`config.mk`:
```
export PLATFORM = ihp-sg13g2
export DESIGN_NAME = spi_primary
export DESIGN_NICKNAME = d
export VERILOG_FILES = /design/src/rtl/spi_pkg.sv /design/src/rtl/spi_tick_gen.sv /design/src/rtl/spi_primary.sv
export SDC_FILE = /design/constraint.sdc
export NUM_CORES = 1
export LEC_CHECK = 0
export BUFFER_PORTS_ARGS = -buffer_cell sg13g2_buf_2
export CORE_AREA = 20 20 117 120
export CTS_BUF_LIST = sg13g2_buf_8 sg13g2_buf_16
export DETAILED_ROUTE_END_ITERATION = 7
export DIE_AREA = 0 0 137 140
export PLACE_DENSITY = 0.77
export SKIP_LAST_GASP = 1
export SYNTH_ARGS = -nofsm -noshare
export SYNTH_HDL_FRONTEND = slang
export SYNTH_SLANG_ARGS = --single-unit
```
`constraint.sdc`:
```
create_clock -name clk -period 1.25 [get_ports clk]
set_input_delay 0.1875 -clock clk [delete_from_list [all_inputs] [get_ports clk]]
set_output_delay 0.1875 -clock clk [all_outputs]
set_load 0.1 [all_outputs]
```
`src/rtl/spi_pkg.sv`:
```
// Shared types and constants for the SPI primary: FSM encoding, frame size,
// default divider and the request payload captured on start.
package spi_pkg;

  localparam int unsigned FRAME_BITS      = 16;
  localparam int unsigned CLK_DIV_DEFAULT = 25;
  localparam int unsigned DIV_W           = 8;
  localparam int unsigned BIT_W           = $clog2(FRAME_BITS);
  localparam int unsigned ADDR_W          = 6;
  localparam int unsigned DATA_W          = 8;

  typedef enum logic [2:0] {
    IDLE,
    SETUP,
    XFER,
    HOLD,
    GAP
  } state_t;

  typedef struct packed {
    logic              rw;
    logic [ADDR_W-1:0] addr;
    logic [DATA_W-1:0] wdata;
  } spi_req_t;

  // Command byte then payload; reads shift out all-ones as don't-care data.
  function automatic logic [FRAME_BITS-1:0] build_frame(input spi_req_t req);
    return {req.rw, 1'b0, req.addr, (req.rw ? 8'hFF : req.wdata)};
  endfunction

endpackage

```
`src/rtl/spi_tick_gen.sv`:
```
// Half-period tick for the SPI clock. Held cleared while the FSM is idle so
// every frame starts with a full first phase.
module spi_tick_gen
  import spi_pkg::*;
#(
  parameter int unsigned CLK_DIV = CLK_DIV_DEFAULT
) (
  input  logic clk,
  input  logic reset_n,
  input  logic clear,
  output logic tick_c
);

  localparam logic [DIV_W-1:0] LAST = DIV_W'(CLK_DIV - 1);

  logic [DIV_W-1:0] cnt_q;

  assign tick_c = (cnt_q == LAST);

  always_ff @(posedge clk or negedge reset_n) begin
    if (!reset_n) begin
      cnt_q <= '0;
    end else if (clear || tick_c) begin
      cnt_q <= '0;
    end else begin
      cnt_q <= DIV_W'(cnt_q + 1'b1);
    end
  end

endmodule

```
`src/rtl/spi_primary.sv`:
```
// SPI mode-3 primary issuing 16-bit register frames (command byte, data byte)
// with registered pin and status outputs.
module spi_primary
  import spi_pkg::*;
#(
  parameter int unsigned CLK_DIV = CLK_DIV_DEFAULT
) (
  input  logic              clk,
  input  logic              reset_n,
  input  logic              start,
  input  logic              rw,
  input  logic [ADDR_W-1:0] addr,
  input  logic [DATA_W-1:0] wdata,
  output logic [DATA_W-1:0] rdata,
  output logic              busy,
  output logic              done,
  output logic              SPI_CSN,
  output logic              SPI_CLK,
  output logic              SPI_SDI,
  input  logic              SPI_SDO
);

  localparam logic [BIT_W-1:0] LAST_BIT   = BIT_W'(FRAME_BITS - 1);
  localparam logic [BIT_W-1:0] FIRST_DATA = BIT_W'(FRAME_BITS / 2);

  state_t                  state_q, state_d;
  logic [FRAME_BITS-1:0]   tx_q, tx_d;
  logic                    rw_q, rw_d;
  logic [BIT_W-1:0]        bit_q, bit_d;
  logic                    high_q, high_d;
  logic [DATA_W-1:0]       cap_q, cap_d;
  logic [DATA_W-1:0]       rdata_d;
  logic                    busy_d, done_d, csn_d, sclk_d, sdi_d;
  logic                    accept_c;
  logic                    tick_c;
  spi_req_t                req_c;

  assign req_c = '{rw: rw, addr: addr, wdata: wdata};

  spi_tick_gen #(
    .CLK_DIV (CLK_DIV)
  ) u_tick (
    .clk     (clk),
    .reset_n (reset_n),
    .clear   (state_q == IDLE),
    .tick_c  (tick_c)
  );

  // Next-state and next-output logic; every output is registered below.
  always_comb begin
    state_d  = state_q;
    tx_d     = tx_q;
    rw_d     = rw_q;
    bit_d    = bit_q;
    high_d   = high_q;
    cap_d    = cap_q;
    rdata_d  = rdata;
    busy_d   = busy;
    done_d   = 1'b0;
    csn_d    = SPI_CSN;
    sclk_d   = SPI_CLK;
    sdi_d    = SPI_SDI;
    accept_c = 1'b0;

    unique case (state_q)
      IDLE: begin
        if (start) accept_c = 1'b1;
      end
      SETUP: begin
        if (tick_c) begin
          state_d = XFER;
          sclk_d  = 1'b0;
          sdi_d   = tx_q[FRAME_BITS-1];
          bit_d   = '0;
          high_d  = 1'b0;
        end
      end
      XFER: begin
        if (tick_c) begin
          if (!high_q) begin
            sclk_d = 1'b1;
            high_d = 1'b1;
            if (rw_q && (bit_q >= FIRST_DATA)) cap_d = {cap_q[DATA_W-2:0], SPI_SDO};
          end else if (bit_q == LAST_BIT) begin
            state_d = HOLD;
          end else begin
            bit_d  = BIT_W'(bit_q + 1'b1);
            high_d = 1'b0;
            sclk_d = 1'b0;
            sdi_d  = tx_q[FRAME_BITS-2];
            tx_d   = {tx_q[FRAME_BITS-2:0], 1'b1};
          end
        end
      end
      HOLD: begin
        if (tick_c) begin
          state_d = GAP;
          csn_d   = 1'b1;
          sdi_d   = 1'b1;
          done_d  = 1'b1;
          if (rw_q) rdata_d = cap_q;
        end
      end
      GAP: begin
        // A start present as the gap expires is taken at the point IDLE would
        // sample it, so a held start yields gaps of exactly CLK_DIV cycles.
        if (tick_c) begin
          if (start) begin
            accept_c = 1'b1;
          end else begin
            state_d = IDLE;
            busy_d  = 1'b0;
          end
        end
      end
      default: begin
        state_d = IDLE;
      end
    endcase

    if (accept_c) begin
      state_d = SETUP;
      rw_d    = req_c.rw;
      tx_d    = build_frame(req_c);
      cap_d   = '0;
      csn_d   = 1'b0;
      busy_d  = 1'b1;
      sclk_d  = 1'b1;
      sdi_d   = 1'b1;
    end
  end

  always_ff @(posedge clk or negedge reset_n) begin
    if (!reset_n) begin
      state_q <= IDLE;
      tx_q    <= '0;
      rw_q    <= 1'b0;
      bit_q   <= '0;
      high_q  <= 1'b0;
      cap_q   <= '0;
      rdata   <= '0;
      busy    <= 1'b0;
      done    <= 1'b0;
      SPI_CSN <= 1'b1;
      SPI_CLK <= 1'b1;
      SPI_SDI <= 1'b1;
    end else begin
      state_q <= state_d;
      tx_q    <= tx_d;
      rw_q    <= rw_d;
      bit_q   <= bit_d;
      high_q  <= high_d;
      cap_q   <= cap_d;
      rdata   <= rdata_d;
      busy    <= busy_d;
      done    <= done_d;
      SPI_CSN <= csn_d;
      SPI_CLK <= sclk_d;
      SPI_SDI <= sdi_d;
    end
  end

endmodule

```
==> summary.md, run 1 <==
| Metric | Value |
|---|---|
| Cts hold-fix bufs | 0 |
| Maximum number of pins on one net before global-route repair | 9 |
| Cell class contributing the biggest share of worst-path delay | simple AND/OR/NAND/NOR gates |
| Static leakage power | about 250 nW |
| Final standard cell count with taps included and fillers excluded | 340 |
| Count of nets left with antenna violations after detail routing | 0 |
| Seq/Total Area, Yosys | 55.5% |
| Final number of max-transition violations | 0 |
| Highest cell delay on the worst timing path | 220 ps |
| Cell count after synthesis | 258 |
| Clk sink count | between 50 and 60 |
| Slowest cell on the critical path | or4_1 |
| Area of the core region | about 0.009 mm² |
| Library cells used by synthesis | 32 |
| First-pass GRT wire length | 12.6 mm |
| Most used cell, CP | buf_1 |
| Length in cells of the worst reg-to-reg path | 8 |
| Int Pwr | 3.72 mW |
| Total iterations of the first detailed-routing run | 4 |
| Min cycle time layout | 1260 ps |
| Starting density of the core | 52.3% |
| Power spent charging and discharging nets | 1.06 mW |
| Total DRC errors in the routed layout | 0 |
| Number of buffers between clock root and the deepest sink | 2 |
| Fin crit share | 101% |
| Worst path bufs/invs | 3 |
| Count of warnings emitted by yosys | 1 |
| Power per unit of standard cell area | 838 mW/mm² |
| Failing checks | negative setup slack |
| Setup slack of the worst register-to-register path | -7 ps |
| Horiz. Die Dim | 137 µm |
| Final instance area | 0.00570 mm² |
| CTS root buf | buf_8 |
| Total clock buffers created by CTS | 9 |
| Antenna diode count | 0 |
| Kind of end point of the critical path | flip-flop |
| Area fraction of the dominant cell type after synthesis | 55.5% |
| Max rail drop VDD | 11.6 mV |
| Cell taking the most area after synthesis | dfrbpq_1 |
| Final setup violation count | 2 |
| Startpoint type of the worst setup path | flip-flop |
| Vias in the first global route | ~2.1k |
| Transition time of the tightest slew-check pin | roughly 220 ps |
| Post-Synthesis Cell Area | 0.00477 mm² |
| Run status | finished, violations left |
| Total routed wirelength | a little under 8 mm |
| DR iter-0 viols | 101 |
| RePlAce Congestion | around 0.50 |
| Post-synthesis area per instance | 18.5 µm² |
| Filler cell count | roughly 460 |
| Cell area after placement | 0.00536 mm² |
| Endpoints failing hold | 0 |
| Worst Hold Margin | between 150 and 200 ps |
| Post-synth top flop | dfrbpq_1 |
| Number of max-cap violations | 0 |
| Unrepaired setup endpoints after global routing | true |
| Vias | 2,007 |
| Largest cells by area after synthesis | dfrbpq_1, mux2_1, o21ai_1, nor2_1, a21o_1 |
| Smallest setup slack after layout | -7.42 ps |
| Required time of the critical path | about 1300 ps |
| Proportion of power drawn by combinational gates | 19.9% |
| CTS tree | built |
| Relative slew margins | 91.1% |
| Arrival time reported for the critical path endpoint | between 1000 and 1500 ps |
| Clock latency on the worst-skew pair | 170 ps |
| Post-CTS clock slew at the launch and capture registers of the worst setup and hold paths | approximately 30 ps |
| Cell row count | 25 |
| Mean number of vias per cell | about 5.9 |
| I/O Pins | 32 |
| Max-fanout violation count | 0 |
| Worst-case clock skew | 2.26 ps |
| Largest fanout on the critical path | 8 |
| Final Power | about 4.8 mW |
| Area added between synthesis and finish | 19.6% |
| Total Die Area | 0.0192 mm² |
| Sequential share of power | between 60% and 70% |
| Startpoint of the worst register-to-register path | u_tick.cnt_q[5] |
| Worst setup path class | reg -> reg |
| Yosys reg bits | 54 |
| Type of the worst min-delay path | in -> async |
| Fraction of final layout cells sized beyond drive strength 1 | about a fifth |
| Number of levels in the clock H-tree | 3 |
| Average wire per standard cell | 22.7 µm |
| Pre-CTS setup slack | -4.82 ps |
| IO Port Bufs | 31 |
| Number of cells in the design after placement | 320 |
| Total GRT Usage | about 5.8% |
| Tapcells | 0 |
| Post-layout nets | 359 |
| Most common cell in the netlist | dfrbpq_1 |
| Remaining global-route overflow | 0 |
| Most numerous cell types in the synthesized netlist | dfrbpq_1, nor2_1, o21ai_1 |
| Antenna violations before repair | 0 |
| Clk network pwr share | 19.4% |
| Switching power as a share of total power | 22.1% |
| Top achievable clock speed | 0.795 GHz |
| Capture instance of the worst register-to-register path | tx_q[3] |
| Vert. Die Dim | 140 µm |
| CP Cell Sequence | or4_1 > or4_2 > buf_1 > buf_1 > a21oi_2 > buf_8 > nor2_1 > o21ai_1 |
| Detailed placer's ending HPWL | 5.94 mm |
| Syn Nets | 277 |
## flip-flops by register name (all words and copies together) (netlist names), 3 cells and up
register / cells
u_tick.cnt_q: 8
tx_q: 16
bit_q: 4
cap_q: 8
rdata: 8
state_q: 3
## how the worst max path moves through the flow
stage / from / end / slack (ps) / cells after the start
floorplan: u_tick.cnt_q[5] / cap_q[0] / 10 / 7
global placement: u_tick.cnt_q[5] / SPI_SDI / 30 / 6
detailed placement: u_tick.cnt_q[5] / SPI_SDI / -5 / 6
CTS: u_tick.cnt_q[5] / SPI_SDI / -9 / 7
global route: u_tick.cnt_q[2] / SPI_SDI / -70 / 6
finish: u_tick.cnt_q[5] / tx_q[3] / -7 / 8
## worst reg2reg max path: cells and delay by family, from the launching register on
kind | cells | stage delay (ps)
AOI/OAI and AO/OA | 2 | 200
buffers and inverters | 3 | 270
DFF | 1 | 170
and+or+nand+nor | 3 | 480
## cells in the final DEF, fill, tap and decap left out, types with 9 or more instances in the layout
| cell type | count |
|---|---|
| nand3_1 | 9 |
| buf_2 | 38 |
| dfrbpq_1 | 54 |
| or2_1 | 9 |
| inv_1 | 12 |
| buf_8 | 16 |
| nor2_1 | 28 |
| a21o_1 | 9 |
| buf_1 | 34 |
| nand2_1 | 12 |
| o21ai_1 | 28 |
| mux2_1 | 24 |
| nor2b_1 | 9 |
| nand2b_1 | 10 |
## layout make-up
type / instances / area (µm²) / area share (%)
clock buffers: 9 / 212 / 3.72
flip-flops and latches: 54 / 2650 / 46.4
inverters: 10 / 54.4 / 0.954
multi-input cells: 181 / 1950 / 34.2
repair buffers: 84 / 829 / 14.5
clock inverters: 2 / 10.9 / 0.191
## stage by stage
step / util, % / setup TNS, ps
2_1_floorplan: - / 0
3_3_place_gp: 58.7 / 0
3_5_place_dp: 58.7 / -4.82
4_1_cts: 61.3 / -15.1
5_1_grt: 62.6 / -1630
6_report: 62.6 / -12.7
## cell families after synthesis
kind of cell	after synthesis	share of synthesized area, %
and+or+nand+nor	99	18.6
DFF	54	55.5
AOI/OAI and AO/OA	50	10.8
muxes	24	9.13
buffers and inverters	23	3.62
xor gates and xnor gates	8	2.44
## metal layers
metal / vias to the layer above / track usage (%) / routed length [µm]
Metal1: 1098 / - / -
Metal2: 890 / 14.4 / 4220
Metal3: 19 / 9.31 / 3390
Metal4: 0 / 0 / 105
Metal5: - / 0 / 0
## power by group through the flow
| stage | registers (mW) | logic (mW) | clock network, mW |
|---|---|---|---|
| 5_1_grt | 2.93 | 1.05 | 1.00 |
| 6_report | 2.91 | 0.951 | 0.926 |
| 2_1_floorplan | 2.91 | 0.647 | 0 |
| 3_3_place_gp | 2.91 | 0.898 | 0 |
| 4_1_cts | 2.90 | 0.929 | 0.952 |
| 3_5_place_dp | 2.92 | 0.926 | 0 |
## what timing repair did
action	CTS	global route
setup endpoints to repair	3	31
cloned	0	0
pin swaps	2	13
gates resized for setup	1	10
setup buffers	1	8
endpoints found under the hold margin	0	0
(Power assumes the default switching activity.)
==> inputs of run 2 (changes only) <==
CORE_AREA = 18 18 115 118   (was 20 20 117 120)
DIE_AREA = 0 0 133 136   (was 0 0 137 140)
==> run 2 against run 1 <==
  * The flow still finishes with violations (negative setup slack)
  * Routed wire length is 1.2% lower
  * Global-route usage grew 0.37 points
  * Register-to-register slack worse by 30 ps
  * Design area up 0.32%
  * Via count up 3.5%
  * Non-clock buffer count increased by 1
  * Clock skew shrank 0.94 ps
  * Core utilization down 2.2 points
  * Critical path type unchanged
  * Count of clock-buffer cells in the layout unchanged
  * Critical path depth fell by 1
  * Worst setup slack worse by 27 ps
  * First-iteration DRC count up 18%
==> summary.md, run 2 (synthesized netlist as in run 1, its figures left out) <==
| Metric | Value |
|---|---|
| Max rail drop VDD | roughly 6 mV |
| Final setup violation count | 17 |
| Final Power | 4.77 mW |
| Relative slew margins | around 90% |
| Remaining global-route overflow | 0 |
| Type of the worst min-delay path | in -> reg |
| Total GRT Usage | 6.12% |
| Cell row count | 26 |
| Kind of end point of the critical path | flip-flop |
| Length in cells of the worst reg-to-reg path | 7 |
| Area of the core region | 0.00948 mm² |
| Antenna violations before repair | 0 |
| Total Die Area | 0.0181 mm² |
| Static leakage power | 272 nW |
| Starting density of the core | between 50% and 60% |
| Failing checks | negative setup slack |
| Worst-case clock skew | 1.32 ps |
| Arrival time reported for the critical path endpoint | 1320 ps |
| Number of buffers between clock root and the deepest sink | 2 |
| GR Metal4 Demand/Resource | less than 1% |
| Antenna diode count | 0 |
| Final instance area | ~0.0057 mm² |
| Startpoint type of the worst setup path | flip-flop |
| Vert. Die Dim | 136 µm |
| Total clock buffers created by CTS | 9 |
| Tapcells | 0 |
| Total routed wirelength | 7.61 mm |
| Number of max-cap violations | 0 |
| Largest fanout on the critical path | 8 |
| Vias | 2,078 |
| Area added between synthesis and finish | 20.0% |
| Total iterations of the first detailed-routing run | 4 |
| Final-layout setup total negative slack | -289 ps |
| Final standard cell count with taps included and fillers excluded | 341 |
| Fin crit share | 103% |
| Routing usage on Metal3 | 9.24% |
| Register containing the most flip-flops in the final layout | tx_q |
| Post-CTS clock slew at the launch and capture registers of the worst setup and hold paths | approximately 30 ps |
| Commonest cells after routing, fill and taps aside | dfrbpq_1, buf_2, buf_1 |
| Clock latency on the worst-skew pair | 170 ps |
| Required time of the critical path | 1290 ps |
| Mean number of vias per cell | 6.09 |
| Transition time of the tightest slew-check pin | 222 ps |
| CTS root buf | buf_8 |
| Maximum number of pins on one net before global-route repair | 9 |
| First-pass GRT wire length | 12.5 mm |
| Setup slack of the worst register-to-register path | -30 ps |
| Worst Hold Margin | 210 ps |
| Filler cell count | 487 |
| Count of nets left with antenna violations after detail routing | 0 |
| Detailed placer's ending HPWL | 5.70 mm |
| Fraction of final layout cells sized beyond drive strength 1 | about a fifth |
| CTS tree | built |
| Layer carrying the most global-route usage | Metal2 |
| Total area of multi-input combinational cells | 0.00197 mm² |
| Power per unit of standard cell area | 834 mW/mm² |
| Min cycle time layout | 1280 ps |
| Cell area after placement | 0.00533 mm² |
| Horiz. Die Dim | 133 µm |
| Total DRC errors in the routed layout | 0 |
| Metal2 capacity usage during global routing | ~16% |
| WHS Endpoint | cap_q[0] |
| Average wire per standard cell | 22.3 µm |
| Start point of the worst hold path | SPI_SDO |
| Number of cells in the design after placement | 320 |
| Number of levels in the clock H-tree | 3 |
| IO Port Bufs | 31 |
| Top achievable clock speed | just under 0.8 GHz |
| Worst setup path class | reg -> reg |
| I/O Pins | 32 |
| Cts hold-fix bufs | 0 |
| Register Area | ~0.0026 mm² |
| Capture instance of the worst register-to-register path | tx_q[3] |
| Final Core Density | between 60% and 70% |
| Vias in the first global route | 2,150 |
| Final number of max-transition violations | 0 |
| DR iter-0 viols | 119 |
| Post-layout nets | 360 |
| Unrepaired setup endpoints after global routing | true |
| Endpoints failing hold | 0 |
| Smallest setup slack after layout | -34.4 ps |
| Run status | finished, violations left |
| Worst hold path stage count | 2 |
| Clk sink count | 54 |
| Largest register FFs | 16 |
| Most common library cell in the layout ignoring fill and taps | dfrbpq_1 |
| Pre-CTS setup slack | -46.9 ps |
| Startpoint of the worst register-to-register path | u_tick.cnt_q[5] |
| Max-fanout violation count | 0 |
| RePlAce Congestion | 0.484 |
[run 2: cell types whose count changed in the layout (fill, tap and decap cells not counted)]
cell    change
nor4_1      -1
buf_8       -2
buf_2       +1
nor4_2      +1
buf_16      +1
buf_4       -2
nor3_1      -1
nor3_2      +1
buf_1       +3
[run 2: how the worst max path moves through the flow]
stage / startpoint / endpoint / slack, ps / depth (start not counted)
global placement: u_tick.cnt_q[5] / tx_q[1] / -6 / 7
finish: u_tick.cnt_q[5] / tx_q[3] / -30 / 7
CTS: u_tick.cnt_q[5] / tx_q[5] / -20 / 7
global route: u_tick.cnt_q[5] / bit_q[1] / -120 / 7
detailed placement: u_tick.cnt_q[5] / tx_q[3] / -50 / 7
floorplan: u_tick.cnt_q[5] / cap_q[0] / 10 / 7
[run 2: repair_timing]
item	4_1_cts	5_1_grt
setup endpoints to repair	17	28
setup buffers	1	9
pin swaps	3	13
gates cloned	0	0
resized for setup	6	8
[run 2: power by group]
group | total [mW] | switching (mW) | internal, mW
clock network | 0.916 | 0.381 | 0.534
registers | 2.90 | 0.126 | 2.77
logic | 0.958 | 0.545 | 0.413
[run 2: layer usage]
metal   wire length (µm)  vias up
Metal1                 -     1105
Metal2              4070      913
Metal3              3260       58
Metal4               284        2
Metal5                 0        -
[run 2: critical path, stage by stage (launching register included)]
cell	delay (ps)
dfrbpq_1	180
or4_1	230
or4_2	250
a22oi_1	150
buf_8	130
buf_8	80
o21ai_1	60
o21ai_1	90
[run 2: layout make-up]
type	instances	area share, %
sequential	54	46.2
multi-input combinational	181	34.4
inverter	10	0.951
clock buffer	9	3.71
timing repair buffer	85	14.5
clock inverter	2	0.190
==> inputs of run 3 (changes only) <==
ABC_AREA = 1   (was default)
CORE_AREA = 18 18 118 121   (was 18 18 115 118)
DIE_AREA = 0 0 136 139   (was 0 0 133 136)
GPL_TIMING_DRIVEN = 0   (was default)
PLACE_DENSITY = 0.76   (was 0.77)
==> run 3 against run 2 <==
  * The run still ends with negative setup slack unresolved
  * Power grew 21%
  * Synthesized cell count rose by 35%
  * Clock power rose by 2.9%
  * Via count grew 18%
  * Design area rose by 8.4%
  * Routed wire length is 19% higher
  * Critical path depth is 8 higher
  * Critical path type unchanged
  * Largest power group unchanged
==> summary.md, run 3 <==
| Metric | Value |
|---|---|
| Run status | finished, violations left |
| Failing checks | negative setup slack |
| Register Area | 0.00266 mm² |
| CTS tree | built |
| Total area of multi-input combinational cells | 0.00208 mm² |
| Endpoints failing hold | 0 |
| Total iterations of the first detailed-routing run | 4 |
| Final Power | 5.77 mW |
| Number of buffers between clock root and the deepest sink | 2 |
| Top achievable clock speed | between 0.7 and 0.8 GHz |
| Mean number of vias per cell | 5.52 |
| Post-layout nets | ~460 |
| Startpoint type of the worst setup path | flip-flop |
| Largest fanout on the critical path | 8 |
| Cell area after placement | 0.00541 mm² |
| Final number of max-transition violations | 0 |
| Filler cell count | 544 |
| Detailed placer's ending HPWL | 6.24 mm |
| Final setup violation count | 22 |
| Setup slack of the worst register-to-register path | -90 ps |
| Largest register FFs | 16 |
| Most numerous cell types in the synthesized netlist | nand2_1, dfrbpq_1, inv_1 |
| CTS root buf | buf_8 |
| Smallest setup slack after layout | -87.0 ps |
| WHS Endpoint | tx_q[0] |
| IO Port Bufs | 31 |
| Type of the worst min-delay path | in -> reg |
| Antenna diode count | 0 |
| Static leakage power | 284 nW |
| Transition time of the tightest slew-check pin | between 200 and 250 ps |
| Tapcells | 0 |
| Pre-CTS setup slack | -557 ps |
| Final-layout setup total negative slack | -1170 ps |
| Vert. Die Dim | 139 µm |
| Count of nets left with antenna violations after detail routing | 0 |
| Most common cell in the netlist | nand2_1 |
| Max rail drop VDD | 8.25 mV |
| Starting density of the core | 49.3% |
| Worst Hold Margin | 197 ps |
| First-pass GRT wire length | 14.4 mm |
| Maximum number of pins on one net before global-route repair | 9 |
| Horiz. Die Dim | 136 µm |
| Kind of end point of the critical path | flip-flop |
| Total clock buffers created by CTS | 9 |
| Area added between synthesis and finish | 24.0% |
| Final Core Density | 61.2% |
| Post-Synthesis Cell Area | 0.00500 mm² |
| Startpoint of the worst register-to-register path | u_tick.cnt_q[0] |
| RePlAce Congestion | 0.465 |
| Vias | 2,458 |
| Post-CTS clock slew at the launch and capture registers of the worst setup and hold paths | ~30 ps |
| Number of cells in the design after placement | 398 |
| Required time of the critical path | 1310 ps |
| Commonest cells after routing, fill and taps aside | nand2_1, dfrbpq_1, buf_2 |
| Cell count after synthesis | 349 |
| Final standard cell count with taps included and fillers excluded | between 400 and 500 |
| Antenna violations before repair | 0 |
| Library cells used by synthesis | 23 |
| Area of the core region | between 0.01 and 0.015 mm² |
| Clk sink count | 54 |
| Length in cells of the worst reg-to-reg path | 15 |
| Total GRT Usage | 6.64% |
| Post-synthesis area per instance | 14.3 µm² |
| Power per unit of standard cell area | 931 mW/mm² |
| Total DRC errors in the routed layout | 0 |
| Largest cells by area after synthesis | dfrbpq_1, nand2_1, nor2_1, inv_1, o21ai_1 |
| Count of warnings emitted by yosys | 1 |
| Register containing the most flip-flops in the final layout | tx_q |
| Vias in the first global route | 2,417 |
| Syn Nets | 368 |
| Fin crit share | 107% |
| Total routed wirelength | 9.03 mm |
| Number of levels in the clock H-tree | 3 |
| Worst hold path stage count | 3 |
| I/O Pins | 32 |
| Min cycle time layout | around 1300 ps |
| Area fraction of the dominant cell type after synthesis | 52.9% |
| Average wire per standard cell | a little over 20 µm |
| DR iter-0 viols | 176 |
| Cell row count | 27 |
| Cell taking the most area after synthesis | dfrbpq_1 |
| Remaining global-route overflow | 0 |
| Seq/Total Area, Yosys | 52.9% |
| Fraction of final layout cells sized beyond drive strength 1 | a little over a quarter |
| Worst setup path class | reg -> reg |
| Arrival time reported for the critical path endpoint | 1390 ps |
| Yosys reg bits | 54 |
| Start point of the worst hold path | wdata[0] |
| Capture instance of the worst register-to-register path | tx_q[3] |
| Clock latency on the worst-skew pair | 170 ps |
| Most common library cell in the layout ignoring fill and taps | nand2_1 |
| Worst-case clock skew | 2.60 ps |
| Post-synth top flop | dfrbpq_1 |
| Relative slew margins | 90.7% |
| Max-fanout violation count | 0 |
| Unrepaired setup endpoints after global routing | true |
| Total Die Area | 0.0189 mm² |
| Number of max-cap violations | 0 |
| Final instance area | 0.00620 mm² |
## run 3: cell type report
class / count / area share [%]
buffer: 9 / 2.08
clock buffer: 9 / 3.42
clock inverter: 2 / 0.176
inverter: 43 / 3.98
multi-input combinational: 243 / 33.5
sequential: 54 / 42.9
timing repair buffer: 85 / 14.0
## run 3: cell families (layout without fill, tap and decap cells)
family	Yosys count	count (layout)	share of synthesized area, %
buffers and inverters	52	148	6.64
muxes	1	1	0.363
and+or+nand+nor	212	212	34.5
AOI/OAI and AO/OA	30	30	5.62
DFF	54	54	52.9
## run 3: worst max-delay path by stage
stage	end	slack, ps	cells past startpoint	startpoint
finish	tx_q[3]	-90	15	u_tick.cnt_q[0]
global route	tx_q[3]	-170	15	u_tick.cnt_q[0]
CTS	tx_q[3]	-40	15	u_tick.cnt_q[1]
detailed placement	tx_q[3]	-560	14	u_tick.cnt_q[3]
global placement	tx_q[9]	-70	12	u_tick.cnt_q[7]
floorplan	tx_q[2]	130	12	u_tick.cnt_q[7]
## run 3: where the power goes
group          switching [mW]  internal (mW)
clock network           0.408          0.535
logic                   0.926          0.754
registers               0.172           2.98
## run 3: routing by layer
metal	part of all wire (%)	vias to the layer above	wire length (µm)	GRT usage [%]
Metal1	-	1316	-	-
Metal4	5.3	4	477	0
Metal2	52	1075	4730	17.0
Metal3	42	63	3780	10.2
Metal5	0.43	-	39	0
## run 3: timing repair
item	CTS	global route
setup buffers	21	15
gates resized for setup	33	36
cloned	0	0
endpoints found under the setup margin	37	41
hold buffers	0	0
pin swaps	7	10
## run 3: worst max-delay path: stages (launching register included)
cell,delay [ps]
dfrbpq_2,190
nor2_2,100
inv_2,50
nor2_2,50
nand2_2,60
nand2_2,50
nand2_2,70
buf_8,90
o21ai_1,50
buf_4,120
buf_8,70
nand2_2,70
buf_8,90
buf_16,80
nand2_2,30
nand2_2,50
